### src/rtl/hq_seq_ctrl.sv
// Hq job sequencer: loads a 4x4 complex H, serves it to the multiplier and tags
// each result with {q,i,j}. Define HQ_SEQ_CTRL_OUT_FIFO_EN for an 8-deep output FIFO.
module hq_seq_ctrl #(
  parameter int N = 16
) (
  input  logic                clk,
  input  logic                rst,
  input  logic                go,
  input  logic                h_valid,
  output logic                h_ready,
  input  logic signed [N-1:0] h_r,
  input  logic signed [N-1:0] h_i,
  output logic                mm_start,
  output logic signed [N-1:0] mm_h_r,
  output logic signed [N-1:0] mm_h_i,
  input  logic [1:0]          mm_i_cnt,
  input  logic [1:0]          mm_k_cnt,
  input  logic                mm_hq_valid,
  input  logic                mm_one_done,
  input  logic                mm_all_done,
  input  logic signed [N-1:0] mm_hq_r,
  input  logic signed [N-1:0] mm_hq_i,
  output logic                out_valid,
  input  logic                out_ready,
  output logic signed [N-1:0] out_r,
  output logic signed [N-1:0] out_i,
  output logic [3:0]          out_q,
  output logic [2:0]          out_ij,
  output logic                busy,
  output logic                done,
  output logic                err
);

  localparam int W = 2 * N + 7;

  typedef enum logic [2:0] {IDLE, LOAD, RUN, FLUSH, FIN} state_t;

  state_t state_reg, state_next;

  logic [3:0] load_cnt_reg;
  logic [3:0] q_cnt_reg;
  logic [1:0] i_cnt_reg;
  logic       j_cnt_reg;
  logic [4:0] od_cnt_reg;
  logic       h_ready_reg, mm_start_reg, busy_reg, done_reg, err_reg;

  logic signed [N-1:0] hbuf_r [16];
  logic signed [N-1:0] hbuf_i [16];

  logic         load_fire, res_fire, res_stray, short_job;
  logic [4:0]   od_total;
  logic [W-1:0] res_word, out_word;
  logic         out_empty, fifo_drop, out_valid_int;

  assign load_fire = (state_reg == LOAD) && h_valid && h_ready_reg;
  assign res_fire  = (state_reg == RUN) && mm_hq_valid;
  assign res_stray = (state_reg != RUN) && mm_hq_valid;
  // One-done pulses are counted separately from q so that 16 pulses (q wrapped to 0) are distinguishable.
  assign od_total  = od_cnt_reg + {4'd0, mm_one_done};
  assign short_job = (state_reg == RUN) && mm_all_done && (od_total < 5'd16);
  assign res_word  = {mm_hq_r, mm_hq_i, q_cnt_reg, i_cnt_reg, j_cnt_reg};

  always_comb begin
    state_next = state_reg;
    case (state_reg)
      IDLE:    if (go) state_next = LOAD;
      LOAD:    if (load_fire && load_cnt_reg == 4'd15) state_next = RUN;
      RUN:     if (mm_all_done) state_next = FLUSH;
      FLUSH:   if (out_empty) state_next = FIN;
      FIN:     state_next = IDLE;
      default: state_next = IDLE;
    endcase
  end

  always_ff @(posedge clk or negedge rst) begin
    if (!rst) begin
      state_reg    <= IDLE;
      load_cnt_reg <= 4'd0;
      q_cnt_reg    <= 4'd0;
      i_cnt_reg    <= 2'd0;
      j_cnt_reg    <= 1'b0;
      od_cnt_reg   <= 5'd0;
      h_ready_reg  <= 1'b0;
      mm_start_reg <= 1'b0;
      busy_reg     <= 1'b0;
      done_reg     <= 1'b0;
      err_reg      <= 1'b0;
    end else begin
      state_reg    <= state_next;
      // Status outputs are registered from the next state so they track state_reg exactly.
      h_ready_reg  <= (state_next == LOAD);
      mm_start_reg <= (state_next == RUN);
      busy_reg     <= (state_next == LOAD) || (state_next == RUN) || (state_next == FLUSH);
      done_reg     <= (state_next == FIN);
      if (state_reg == IDLE && go) begin
        load_cnt_reg <= 4'd0;
        q_cnt_reg    <= 4'd0;
        i_cnt_reg    <= 2'd0;
        j_cnt_reg    <= 1'b0;
        od_cnt_reg   <= 5'd0;
      end
      if (load_fire) load_cnt_reg <= load_cnt_reg + 4'd1;
      if (res_fire) begin
        j_cnt_reg <= ~j_cnt_reg;
        if (j_cnt_reg) i_cnt_reg <= i_cnt_reg + 2'd1;
      end
      if (state_reg == RUN && mm_one_done) begin
        q_cnt_reg <= q_cnt_reg + 4'd1;
        if (od_cnt_reg != 5'd16) od_cnt_reg <= od_cnt_reg + 5'd1;
      end
      if (res_stray || short_job || fifo_drop) err_reg <= 1'b1;
    end
  end

  always_ff @(posedge clk) begin
    if (load_fire) begin
      hbuf_r[load_cnt_reg] <= h_r;
      hbuf_i[load_cnt_reg] <= h_i;
    end
  end

  assign mm_h_r = hbuf_r[{mm_i_cnt, mm_k_cnt}];
  assign mm_h_i = hbuf_i[{mm_i_cnt, mm_k_cnt}];

`ifdef HQ_SEQ_CTRL_OUT_FIFO_EN
  logic [W-1:0] fifo_mem [8];
  logic [2:0]   wr_ptr_reg, rd_ptr_reg;
  logic [3:0]   fifo_cnt_reg;
  logic         fifo_full, pop, push_ok;

  assign fifo_full = (fifo_cnt_reg == 4'd8);
  assign pop       = (fifo_cnt_reg != 4'd0) && out_ready;
  // A pop in the same cycle frees the slot, so a push into a full FIFO still lands.
  assign push_ok   = res_fire && (!fifo_full || pop);
  assign fifo_drop = res_fire && fifo_full && !pop;
  assign out_empty = (fifo_cnt_reg == 4'd0);
  assign out_valid_int = !out_empty;
  assign out_word  = out_valid_int ? fifo_mem[rd_ptr_reg] : '0;

  always_ff @(posedge clk) begin
    if (push_ok) fifo_mem[wr_ptr_reg] <= res_word;
  end

  always_ff @(posedge clk or negedge rst) begin
    if (!rst) begin
      wr_ptr_reg   <= 3'd0;
      rd_ptr_reg   <= 3'd0;
      fifo_cnt_reg <= 4'd0;
    end else begin
      if (push_ok) wr_ptr_reg <= wr_ptr_reg + 3'd1;
      if (pop) rd_ptr_reg <= rd_ptr_reg + 3'd1;
      case ({push_ok, pop})
        2'b10:   fifo_cnt_reg <= fifo_cnt_reg + 4'd1;
        2'b01:   fifo_cnt_reg <= fifo_cnt_reg - 4'd1;
        default: fifo_cnt_reg <= fifo_cnt_reg;
      endcase
    end
  end
`else
  logic [W-1:0] out_word_reg;
  logic         out_valid_reg;
  logic         unused_out_ready;

  assign unused_out_ready = out_ready;
  assign fifo_drop        = 1'b0;
  assign out_empty        = 1'b1;
  assign out_valid_int    = out_valid_reg;
  assign out_word         = out_word_reg;

  always_ff @(posedge clk or negedge rst) begin
    if (!rst) begin
      out_valid_reg <= 1'b0;
      out_word_reg  <= '0;
    end else begin
      out_valid_reg <= res_fire;
      if (res_fire) out_word_reg <= res_word;
    end
  end
`endif

  assign out_valid = out_valid_int;
  assign {out_r, out_i, out_q, out_ij} = out_word;

  assign h_ready  = h_ready_reg;
  assign mm_start = mm_start_reg;
  assign busy     = busy_reg;
  assign done     = done_reg;
  assign err      = err_reg;

endmodule
### config.mk
export PLATFORM = asap7
export DESIGN_NAME = hq_seq_ctrl
export DESIGN_NICKNAME = d
export VERILOG_FILES = /design/src/rtl/hq_seq_ctrl.sv
export SDC_FILE = /design/constraint.sdc
export NUM_CORES = 1
export LEC_CHECK = 0
export ABC_CLOCK_PERIOD_IN_PS = 520
export BUFFER_PORTS_ARGS = -buffer_cell BUFx2_ASAP7_75t_R
export CAP_MARGIN = 15
export CORE_MARGIN = 1
export CORE_UTILIZATION = 35
export CORNER = TC
export CTS_CLUSTER_DIAMETER = 25
export DETAILED_ROUTE_END_ITERATION = 6
export HOLD_SLACK_MARGIN = 10.0
export SLEW_MARGIN = 20
export SYNTH_ARGS = -nofsm -noshare
export SYNTH_HDL_FRONTEND = slang
export SYNTH_SLANG_ARGS = --single-unit
### constraint.sdc
# times in ps, capacitances in fF
create_clock -name clk -period 520 [get_ports clk]
set_clock_uncertainty 20 [all_clocks]
set_input_delay 130 -clock clk [delete_from_list [all_inputs] [get_ports clk]]
set_output_delay 130 -clock clk [all_outputs]
set_load 5 [all_outputs]
Yosys cells after proc, flatten, opt, wreduce, memory -nomap -nowiden
Memories as Yosys holds them, arrays and structs flattened.
Index checks and enable logic that the tools add are counted.
{ "word_totals": {"word_cells": 65, "in_bits": 76, "reg_bits": 64, "ramBits": 512, "memories": 2} }
{ "classes": {"n_mux": 17, "n_lt_le_gt_ge": 1, "eq_ne": 10, "n_reduce_logical": 16, "bitwise": 1, "add_sub_neg": 5} }
{ "mem_list": {"columns": ["memory", "depth", "word_bits", "read_ports", "rd_clocked_by_memory_dff", "wr", "line_no", "text"], "rows": [
  ["hbuf_i", 16, 16, 1, 0, 1, "48", "logic signed [N-1:0] hbuf_i [16];"],
  ["hbuf_r", 16, 16, 1, 0, 1, "47", "logic signed [N-1:0] hbuf_r [16];"]
]} }
{ "op_table": {"columns": ["cell", "n"], "rows": [
  ["$mux 5", 3],
  ["$eq 3x2->1 const B", 4],
  ["$mux 4", 3],
  ["$pmux 3 s4", 1],
  ["$logic_and 1x1->1", 9],
  ["$mux 3", 3],
  ["$add 4x1->4 const B", 2],
  ["$eq 3x1->1 const B", 2],
  ["$mux 2", 3],
  ["$reduce_bool 2->1", 3],
  ["$add 5x1->5", 1],
  ["$add 5x1->5 const B", 1],
  ["$lt 5x5->1 const B", 1],
  ["$ne 5x5->1 const B", 1],
  ["$eq 4x4->1 const B", 1],
  ["$mux 1", 4],
  ["$eq 3x3->1 const B", 1],
  ["$logic_not 3->1", 1],
  ["$logic_or 1x1->1", 3],
  ["$ne 3x2->1 const B", 1],
  ["$add 2x1->2 const B", 1],
  ["$not 1->1", 1]
]} }

Longest topological paths before layout
Gate-level depths: netlist of the first run.
{ "logic_depth": {"depth_word": 9, "depth_mapped": 9} }

Worst setup path before layout of the first run
OpenSTA, ideal clock, no wires.
{ "synth_timing": {"path_kind": "input to output", "start": "input port mm_k_cnt[1]", "end": "output port mm_h_r[10]", "setup_slack_ps": 24.1, "arrival_ps": 345.9, "t_required_ps": 370.0, "path_stages": 7, "cell_sequence": "BUFx2 > BUFx2 > BUFx2 > NAND2x1 > OA211x2 > OA33x2 > AND3x1"} }
{ "synth_via": {"elab_chain_cells": 1} }
{ "synth_rtl": {"columns": ["item", "line_no", "text"], "rows": [
  ["start: declaration", "17", "input logic [1:0] mm_k_cnt,"],
  ["$mem_v2 16x16", null, null],
  ["end: declaration", "14", "output logic signed [N-1:0] mm_h_r,"]
]} }
No other way between the ends.

Final worst setup path of the first run
{ "layout_timing": {"start": "input port mm_k_cnt[1]", "end": "output port mm_h_i[2]"} }
{ "layout_via": {"elab_chain_cells": 1} }
{ "layout_rtl": {"columns": ["item", "line_no", "text"], "rows": [
  ["$mem_v2 16x16", null, null],
  ["end: declaration", "15", "output logic signed [N-1:0] mm_h_i,"]
]} }
No other way between the ends.

==> run_results.csv, run 1 <==
group,metric,value,unit
outcome,status,"completed",
drt,wl_m2,3485,um
pwr,power.total,5.416,mW
floorplanning,rows,123,
timing,fmax,1.928,GHz
place,globalplace.congestion,0.5341,
yosys,yosys-top-cells-area,"DFFHQNx1, NAND2x1, OA211x2, DFFASRHQNx1, OA21x2",
timing,fin_crit,518.6,ps
place,io_buffers,151,
worst_hold_path,hold_class,"in -> reg",
setup_path,worst_setup_path_start_kind,"primary input",
drt,wirelength,8153,um
setup_path,slowest_stage,"OA211x2",
global_routing,grt_first_pass_wirelength,12370,um
place,place_area,401.1,um2
timing,finalMaxSlewViolations,0,
floorplanning,die_w,35.41,um
global_routing,grt_use_m2,18.68,%
setup_path,max_stage_delay,56,ps
global_routing,grt_use_m3,15.33,%
drt,viasPerCell,7.399,
finish,drive_above_1_share,27.27,%
yosys,yosysTopAreaCellShare,38.21,%
setup_path,crit_path_end_kind,"output port",
global_routing,grt_max_degree,65,
drt,drtPass1Iterations,6,
yosys,yosysTopAreaCell,"DFFHQNx1",
cts,htreeDepth,2,
finish,post-route-cell-area,415.1,um2
cts,cts_buffers,34,
yosys,syn_inst,3036,
finish,fin_cells,3403,
setup_path,path_cells,"BUFx8 > BUFx12f > OA211x2 > OR4x1 > AND3x1 > BUFx2",
drt,drtIter0Drc,531,
finish,diodes,0,
global_routing,grt_pass1_vias,22110,
setup_path,required,370,ps
pwr,ir_worst_vdd,3.659,mV
floorplanning,start_util,35.25,%
pwr,leakage,343.1,nW
yosys,yosys.cell_types.count,30,
floorplanning,core,1108,um2
timing,slew_headroom,37.17,%
worst_hold_path,hold_path_end,"mm_start$_DFF_PN0_",
pwr,power_density,13050,nW/um2
drt,routedWlPerCell,2.396,um
drt,ant_nets,0,
place,dp_cells,3342,
drt,route.vias.total,25180,
setup_path,worstReg2RegStart,"done$_DFF_PN0_",
finish,final_nets,3146,
yosys,synthArstFlopShare,10.96,%
yosys,synth_sequential_area_ratio,44.33,%
cts,cts.sinks,575,
finish,n_fill_cell,5331,
timing,fin_crit_sh,99.72,%
cts,cts_tree,"built",
cts,clk_latency,99,ps
run,cap_violations,0,
setup_path,r2r_slack,79,ps
finish,syn2layout_area_growth,6.258,%
yosys,yosys_warnings,1,
global_routing,overflow,0,
setup_path,r2r_end,"hbuf_i[4][0]$_DFFE_PP_",
drt,post-route-drc-count,0,
floorplanning,io_pins,153,
drt,wl_m3,3877,um
yosys,syn_area,390.7,um2
yosys,synth_ff_type,"DFFHQNx1",
cts,root_buffer,"BUFx8",
global_routing,grtUsageTotal,7.687,%
floorplanning,die_height,35.41,um
cts,cts_buffer_depth,3,
timing,setup_ws,1.442,ps
global_routing,grt_busiest_layer,"M2",
place,pre_cts_ws,-4.896,ps
setup_path,cp.arrival,369,ps
worst_hold_path,holdPathStages,2,
setup_path,r2r_cells,6,
yosys,syn_avg_cell_area,0.1287,um2
place,hpwl,4926,um
timing,rsz0062_at_grt,"true",
worst_hold_path,holdCritStartpoint,"mm_all_done",
drt,wl_m4,641,um
cts,cts-hold-fix-buffers,0,
setup_path,path_class,"in -> out",
timing,hold_violations,0,
cts,clk_pin_slew,16,ps
floorplanning,dieArea,1254,um2
setup_path,cp_max_fo,41,
timing,worst_slew_pin_slew,201.0,ps
yosys,ys_seq_elements,575,
timing,hold_slack,23.09,ps
global_routing,m4_usage,2.212,%
timing,finalSetupViolations,0,
## layout make-up
cell class / instances / area (um2) / area share (%)
multi-input cells: 1839 / 179.9 / 43.33
inverters: 319 / 14.08 / 3.393
flip-flops and latches: 575 / 173.2 / 41.72
well taps: 308 / 8.981 / 2.163
clock inverters: 13 / 1.837 / 0.4425
repair buffers: 238 / 22.50 / 5.419
clock buffers: 48 / 11.94 / 2.876
tie cells: 63 / 2.756 / 0.6638
## cell usage in the layout, fill, tap and decap left out, drive strengths merged
| master | instances |
|---|---|
| DFFHQN | 512 |
| XOR2 | 1 |
| AND4 | 42 |
| OR5 | 5 |
| OAI21 | 168 |
| DFFASRHQN | 63 |
| OR3 | 41 |
| OA211 | 261 |
| OR4 | 36 |
| AO221 | 1 |
| BUF | 286 |
| AOI21 | 4 |
| AO21 | 204 |
| INV | 330 |
| AND5 | 1 |
| OR2 | 3 |
| NOR2 | 134 |
| AND3 | 38 |
| XNOR2 | 1 |
| OA33 | 32 |
| TIEHI | 63 |
| OA21 | 204 |
| NAND2 | 624 |
| AND2 | 39 |
| CKINVDC | 2 |
## repair_timing
item / 4_1_cts / 5_1_grt
setup buffers: 0 / 0
gates resized for setup: 1 / 8
pin swaps: 0 / 2
endpoints found under the setup margin: 8 / 30
## how the worst max path moves through the flow
stage	endpoint	cells after the start	slack (ps)	startpoint
2_1_floorplan	mm_h_r[10]	7	24	mm_k_cnt[1]
3_3_place_gp	mm_h_r[9]	7	-0.6	mm_k_cnt[1]
3_5_place_dp	mm_h_r[9]	7	-5	mm_k_cnt[1]
4_1_cts	mm_h_i[9]	7	0.1	mm_k_cnt[1]
5_1_grt	mm_h_r[13]	8	-3	mm_k_cnt[0]
6_report	mm_h_i[2]	6	1	mm_k_cnt[1]
## power breakdown
group / internal (mW) / total [mW] / leakage [nW] / switching, mW
logic: 0.934 / 1.68 / 197 / 0.749
registers: 2.32 / 2.75 / 126 / 0.434
clock network: 0.490 / 0.978 / 20.1 / 0.488
total: 3.75 / 5.42 / 343 / 1.67
## metal layers
layer / part of all wire, % / vias up
M6: 0 / 0
M5: 1.8 / 0
M1: - / 10000
M4: 7.9 / 110
M7: 0 / -
M3: 48 / 934
M2: 43 / 14140
## through the flow
step / TNS [ps] / util (%)
floorplan: 0 / -
global placement: -0.7548 / 36.19
detailed placement: -17.69 / 36.19
CTS: 0 / 37.44
global route: -5.828 / 37.46
finish: 0 / 37.46
## synth_stat cells (all sizes together) (32+ instances only)
| library cell | instances |
|---|---|
| OA21 | 204 |
| OA211 | 261 |
| DFFASRHQN | 63 |
| DFFHQN | 512 |
| OR4 | 36 |
| AO21 | 204 |
| AND2 | 39 |
| OR3 | 41 |
| OA33 | 32 |
| NOR2 | 134 |
| OAI21 | 168 |
| AND4 | 42 |
| BUF | 302 |
| AND3 | 38 |
| INV | 319 |
| NAND2 | 624 |
## critical path, delay by kind of cell
| family | cells | cell delay [ps] |
|---|---|---|
| and+or+nand+nor | 2 | 56 |
| buffers and inverters | 3 | 89 |
| AOI/OAI and AO/OA | 1 | 56 |
## kinds of logic (layout without fill, tap and decap cells)
| group | Yosys count | after routing | synth area share (%) |
|---|---|---|---|
| XOR/XNOR | 2 | 2 | 0.08210 |
| AND/OR/NAND/NOR | 963 | 963 | 21.90 |
| other | 1 | 63 | 0.01120 |
| AO/OA/AOI/OAI | 874 | 874 | 24.06 |
| flip-flops | 575 | 575 | 44.33 |
| buffers and inverters | 621 | 618 | 9.625 |
No activity file was read; power rests on OpenSTA's default activity.
==> inputs of run 2 (changes only) <==
- ABC_AREA: unset -> 1
==> run 2 against run 1 <==
Critical path depth grew 3. Synthesized area increased by 6.7%. Via count rose by 13%. Global-route usage increased by 1.2 points. Combinational power about the same. Clock-buffer cell count up 1. Worst setup slack gained 3.3 ps.
==> run_results.csv, run 2 <==
group,metric,value,unit
finish,diodes,0,
yosys,yosysTopAreaCellShare,35.82,%
yosys,synth_sequential_area_ratio,41.55,%
setup_path,worstReg2RegStart,"done$_DFF_PN0_",
timing,rsz0062_at_grt,"false",
floorplanning,io_pins,153,
setup_path,path_class,"in -> out",
finish,drive_above_1_share,16.62,%
finish,regArea,173.2,um2
place,io_buffers,151,
timing,fin_crit_sh,99.08,%
cts,post-cts-setup-buffers,0,
pwr,leakage,369.0,nW
setup_path,cp.arrival,365,ps
setup_path,cp_common_cell,"OAI21x1",
setup_path,cp_max_fo,39,
setup_path,worst-path-buf-inv,4,
outcome,status,"completed",
cts,cts_tree,"built",
setup_path,required,370,ps
setup_path,r2r_end,"hbuf_i[10][5]$_DFFE_PP_",
worst_hold_path,holdPathStages,3,
finish,final_cell_mix,"OAI21x1, AO21x1, DFFHQNx1",
floorplanning,dieArea,1333,um2
yosys,synth_ff_type,"DFFHQNx1",
worst_hold_path,holdCritStartpoint,"h_r[8]",
drt,drtIter0Drc,575,
drt,routedWlPerCell,2.814,um
drt,route.vias.total,28420,
cts,cts.sinks,575,
timing,fmax,1.941,GHz
drt,wirelength,10140,um
yosys,ys_top_cells_by_count,"OAI21x1, AO21x1, DFFHQNx1",
place,place_area,429.3,um2
setup_path,worst_setup_path_start_kind,"primary input",
timing,setup_ws,4.767,ps
drt,post-route-drc-count,0,
cts,cts_buffers,31,
floorplanning,die_w,36.51,um
drt,drtPass1Iterations,4,
yosys,synthArstFlopShare,10.96,%
global_routing,grt_pass1_vias,25020,
setup_path,r2r_slack,106,ps
place,pre_cts_ws,6.405,ps
floorplanning,die_height,36.51,um
finish,n_fill_cell,5662,
setup_path,slowest_stage,"BUFx12f",
worst_hold_path,hold_path_end,"hbuf_r[11][8]$_DFFE_PP_",
yosys,syn_avg_cell_area,0.1308,um2
cts,cts_buffer_depth,3,
yosys,yosysMostFrequentCell,"OAI21x1",
global_routing,grt_first_pass_wirelength,15030,um
yosys,syn_inst,3186,
global_routing,grtUsageTotal,8.930,%
yosys,yosys-top-cells-area,"DFFHQNx1, OAI21x1, AO21x1, AOI21x1, NAND2x1",
cts,root_buffer,"BUFx8",
finish,post-route-cell-area,442.5,um2
setup_path,path_cells,"BUFx5 > INVx5 > BUFx12f > AOI21x1 > OAI21x1 > AOI21x1 > OAI21x1 > OAI21x1 > BUFx2",
setup_path,r2r_cells,8,
drt,viasPerCell,7.887,
pwr,power_density,11280,nW/um2
timing,hold_violations,0,
yosys,ys_seq_elements,575,
drt,ant_nets,0,
run,cap_violations,0,
finish,fin_util,37.45,%
finish,syn2layout_area_growth,6.171,%
timing,worst_slew_pin_slew,213.4,ps
finish,multi_input_area,206.3,um2
worst_hold_path,hold_class,"in -> reg",
cts,clk_pin_slew,20,ps
pwr,ir_worst_vdd,4.038,mV
setup_path,critical_path.top_delay_family,"buffers and inverters",
timing,finalSetupTns,0,ps
global_routing,overflow,0,
floorplanning,core,1181,um2
timing,slew_headroom,33.30,%
setup_path,crit_path_end_kind,"output port",
yosys,syn_area,416.8,um2
global_routing,grt_max_degree,64,
setup_path,max_stage_delay,30,ps
place,globalplace.congestion,0.5526,
finish,layout_commonest_cell,"OAI21x1",
timing,finalMaxSlewViolations,0,
floorplanning,start_util,35.28,%
yosys,yosys_warnings,1,
cts,htreeDepth,1,
timing,finalSetupViolations,0,
setup_path,cp.depth,9,
floorplanning,rows,127,
finish,final_nets,3339,
pwr,power.total,4.992,mW
yosys,yosysTopAreaCell,"DFFHQNx1",
timing,fin_crit,515.2,ps
cts,clk_latency,109,ps
yosys,yosys.cell_types.count,29,
place,hpwl,6629,um
run 2: cell count changes after synthesis, sizes merged, moves of 22 or more:
cell / delta
OAI21: +409
AO21: +372
NAND2: -338
OA211: -261
AOI21: +231
OA21: -74
INV: -47
AND4: -41
OR3: -39
OR4: -36
OA33: -32
AND2: +22
run 2: where the power goes:
group          leakage, nW  internal, mW  total, mW  switching [mW]
logic                  227         0.717       1.71           0.994
registers              123          2.09       2.33           0.233
clock network         19.1         0.482      0.953           0.470
run 2: logic make-up after synthesis:
family                    Yosys count  share of synthesized area (%)
buffers and inverters             564                          8.925
AOI/OAI and AO/OA                1521                          38.11
xor gates and xnor gates            2                        0.07697
DFF                               575                          41.55
other                               1                        0.01050
and+or+nand+nor                   523                          11.33
run 2: routing by layer:
layer  track usage, %  routed length, um  vias to the layer above
M7                  0                  0                        -
M6                  0                  0                        0
M5              1.534                265                        0
M4              1.863                779                      126
M3              17.86               4866                     1251
M2              22.15               4227                    16370
M1                  -                  -                    10670
run 2: area by class of cell:
cell class	instances	share of cell area, %
inverters	272	2.738
flip-flops and latches	575	39.14
repair buffers	274	5.836
clock inverters	6	0.2438
well taps	318	2.096
clock buffers	49	2.692
tie cells	63	0.6228
multi-input cells	2046	46.63
run 2: what timing repair did:
| item | CTS | global route |
|---|---|---|
| gates resized for setup | 0 | 3 |
| hold buffers | 0 | 0 |
| setup endpoints to repair | 0 | 6 |
run 2: worst register-to-register path: cells and delay by family (launching register included):
| kind | cells | stage delay (ps) |
|---|---|---|
| and+or+nand+nor | 5 | 212 |
| DFF | 1 | 86 |
| buffers and inverters | 2 | 64 |
| AOI/OAI and AO/OA | 1 | 12 |
run 2: worst max path at each step:
| stage | startpoint | endpoint | slack, ps |
|---|---|---|---|
| 2_1_floorplan | mm_k_cnt[0] | mm_h_i[10] | 37 |
| 3_3_place_gp | mm_k_cnt[1] | mm_h_i[9] | 7 |
| 3_5_place_dp | mm_k_cnt[1] | mm_h_i[9] | 6 |
| 4_1_cts | mm_k_cnt[1] | mm_h_i[9] | 6 |
| 5_1_grt | mm_k_cnt[1] | mm_h_r[8] | 0.3 |
| 6_report | mm_k_cnt[1] | mm_h_i[9] | 5 |
run 2: per-stage QoR:
| step | hold WS [ps] | std cells |
|---|---|---|
| finish | 20.24 | 3603 |
| global route | 14.28 | 3603 |
| global placement | 41.85 | 3548 |
| detailed placement | 42.49 | 3548 |
| CTS | 12.93 | 3603 |
| floorplan | 39.44 | 3248 |
==> inputs of run 3 (changes only) <==
- CORE_UTILIZATION: 35 -> 60
- PLACE_DENSITY: unset -> 0.8
==> run 3 against run 2 <==
The flow now finishes with violations (negative setup slack). Cell count fell by 2.5%. Largest power group unchanged. Highest routed layer unchanged. Critical endpoint is now mm_h_r[2]. Non-clock buffer count fell by 15. Clock-buffer cell count fell by 4. Combinational power barely moved. Sequential share of layout area rose by 0.32 points. Fmax fell by 2.7%. Die area fell by 40%. Worst setup slack got worse by 14 ps. Global-route usage rose by 5.1 points. Clock power fell by 2.5%. Critical path type unchanged.
==> run_results.csv, run 3 (synthesis results as in run 2) <==
group,metric,value,unit
setup_path,cp_common_cell,"OAI21x1",
place,place_area,426.1,um2
run,cap_violations,0,
setup_path,slowest_stage,"BUFx24",
drt,wl_m3,4910,um
timing,fin_crit_sh,101.8,%
pwr,ir_worst_vdd,5.172,mV
drt,viasPerCell,8.265,
setup_path,path_class,"in -> out",
place,globalplace.congestion,0.5653,
cts,cts_buffers,30,
timing,rsz0062_at_grt,"false",
timing,finalMaxSlewViolations,0,
drt,routedWlPerCell,2.704,um
outcome,status,"finished with violations",
global_routing,overflow,0,
floorplanning,rows,97,
cts,clk_latency,106,ps
floorplanning,start_util,60.51,%
floorplanning,die_height,28.36,um
finish,final_nets,3323,
setup_path,cp_max_fo,60,
floorplanning,die_w,28.36,um
place,io_buffers,151,
cts,cts_buffer_depth,3,
setup_path,worst-path-buf-inv,4,
finish,drive_above_1_share,16.29,%
finish,fin_util,63.72,%
drt,ant_nets,0,
timing,setup_ws,-9.438,ps
global_routing,grt_pass1_vias,26470,
finish,final_cell_mix,"OAI21x1, AO21x1, DFFHQNx1",
cts,root_buffer,"BUFx8",
setup_path,cp.depth,9,
timing,slew_headroom,39.44,%
setup_path,critical_path.top_delay_family,"buffers and inverters",
drt,route.vias.total,29040,
cts,clk_pin_slew,18,ps
cts,htreeDepth,1,
drt,post-route-drc-count,0,
drt,drtIter0Drc,696,
drt,wl_m2,3059,um
cts,post-cts-setup-buffers,0,
setup_path,max_stage_delay,38,ps
timing,fin_crit,529.4,ps
timing,finalSetupViolations,3,
setup_path,cp.arrival,379,ps
setup_path,crit_path_end_kind,"output port",
setup_path,r2r_cells,8,
pwr,power.total,4.979,mW
outcome,violations,"negative setup slack",
cts,ctsResizeCount,0,
setup_path,worst_setup_path_start_kind,"primary input",
timing,fmax,1.889,GHz
finish,syn2layout_area_growth,5.314,%
floorplanning,core,688.7,um2
timing,worst_slew_pin_slew,193.8,ps
cts,cts-hold-fix-buffers,0,
cts,cts.sinks,575,
global_routing,grt_max_degree,64,
global_routing,grt_first_pass_wirelength,14430,um
finish,layout_commonest_cell,"OAI21x1",
finish,diodes,0,
worst_hold_path,hold_class,"in -> async",
finish,post-route-cell-area,438.9,um2
setup_path,required,370,ps
drt,wirelength,9503,um
drt,wl_m4,1273,um
drt,drtPass1Iterations,4,
floorplanning,io_pins,153,
floorplanning,dieArea,804.0,um2
cts,cts_tree,"built",
place,hpwl,6170,um
timing,hold_violations,0,
setup_path,path_cells,"BUFx8 > INVx4 > BUFx24 > AOI21x1 > OAI21x1 > AOI21x1 > OAI21x1 > OAI21x1 > BUFx2",
place,pre_cts_ws,7.311,ps
pwr,leakage,367.3,nW
global_routing,grtUsageTotal,14.00,%
pwr,power_density,11340,nW/um2
-- run 3: cell types whose count changed in the layout (fill, tap and decap cells not counted), moves of 2 or more --
cell    delta
BUFx2      -5
BUFx24     +3
INVx3      +3
BUFx3      -3
INVx5      +2
BUFx6f    -15
-- run 3: area by class of cell --
type / instances / area [um2]
Tie cell: 63 / 2.756
Sequential cell: 575 / 173.2
Clock inverter: 11 / 1.181
Timing Repair Buffer: 259 / 24.82
Multi-Input combinational cell: 2046 / 206.4
Inverter: 272 / 12.12
Tap cell: 243 / 7.086
Clock buffer: 45 / 11.37
Fill cell: 3443 / 249.8
-- run 3: path summary, 6_finish.rpt --
check	start	endpoint	slack, ps
min in group clk	h_r[9]	hbuf_r[11][9]$_DFFE_PP_	28
worst max register to register	done$_DFF_PN0_	hbuf_i[2][12]$_DFFE_PP_	117
worst min register to register	hbuf_r[0][11]$_DFFE_PP_	hbuf_r[0][11]$_DFFE_PP_	42
max in group asynchronous	rst	out_word[18]$_DFFE_PN0P_	351
worst min-delay path	rst	out_word[9]$_DFFE_PN0P_	15
worst max-delay path	mm_k_cnt[0]	mm_h_r[2]	-9
-- run 3: power by group --
part / internal, mW / total, mW / switching, mW / leakage [nW]
sequential: 2.09 / 2.34 / 0.242 / 123
combinational: 0.716 / 1.72 / 0.999 / 226
clock: 0.466 / 0.929 / 0.464 / 18.7
total: 3.27 / 4.98 / 1.70 / 367
-- run 3: per-stage QoR --
| stage | hold slack [ps] | TNS (ps) | cells |
|---|---|---|---|
| after floorplan | 39.44 | 0 | 3248 |
| after global placement | 41.43 | 0 | 3456 |
| after detailed placement | 42.61 | 0 | 3458 |
| after CTS | 11.88 | 0 | 3514 |
| after global routing | 11.67 | 0 | 3514 |
| final | 15.18 | -18.53 | 3514 |
-- run 3: per-layer routing --
metal / GRT usage, % / part of all wire [%]
M7: 0 / 0
M6: 0 / 0
M5: 2.244 / 2.7
M4: 2.673 / 13
M3: 30.51 / 52
M2: 32.32 / 32
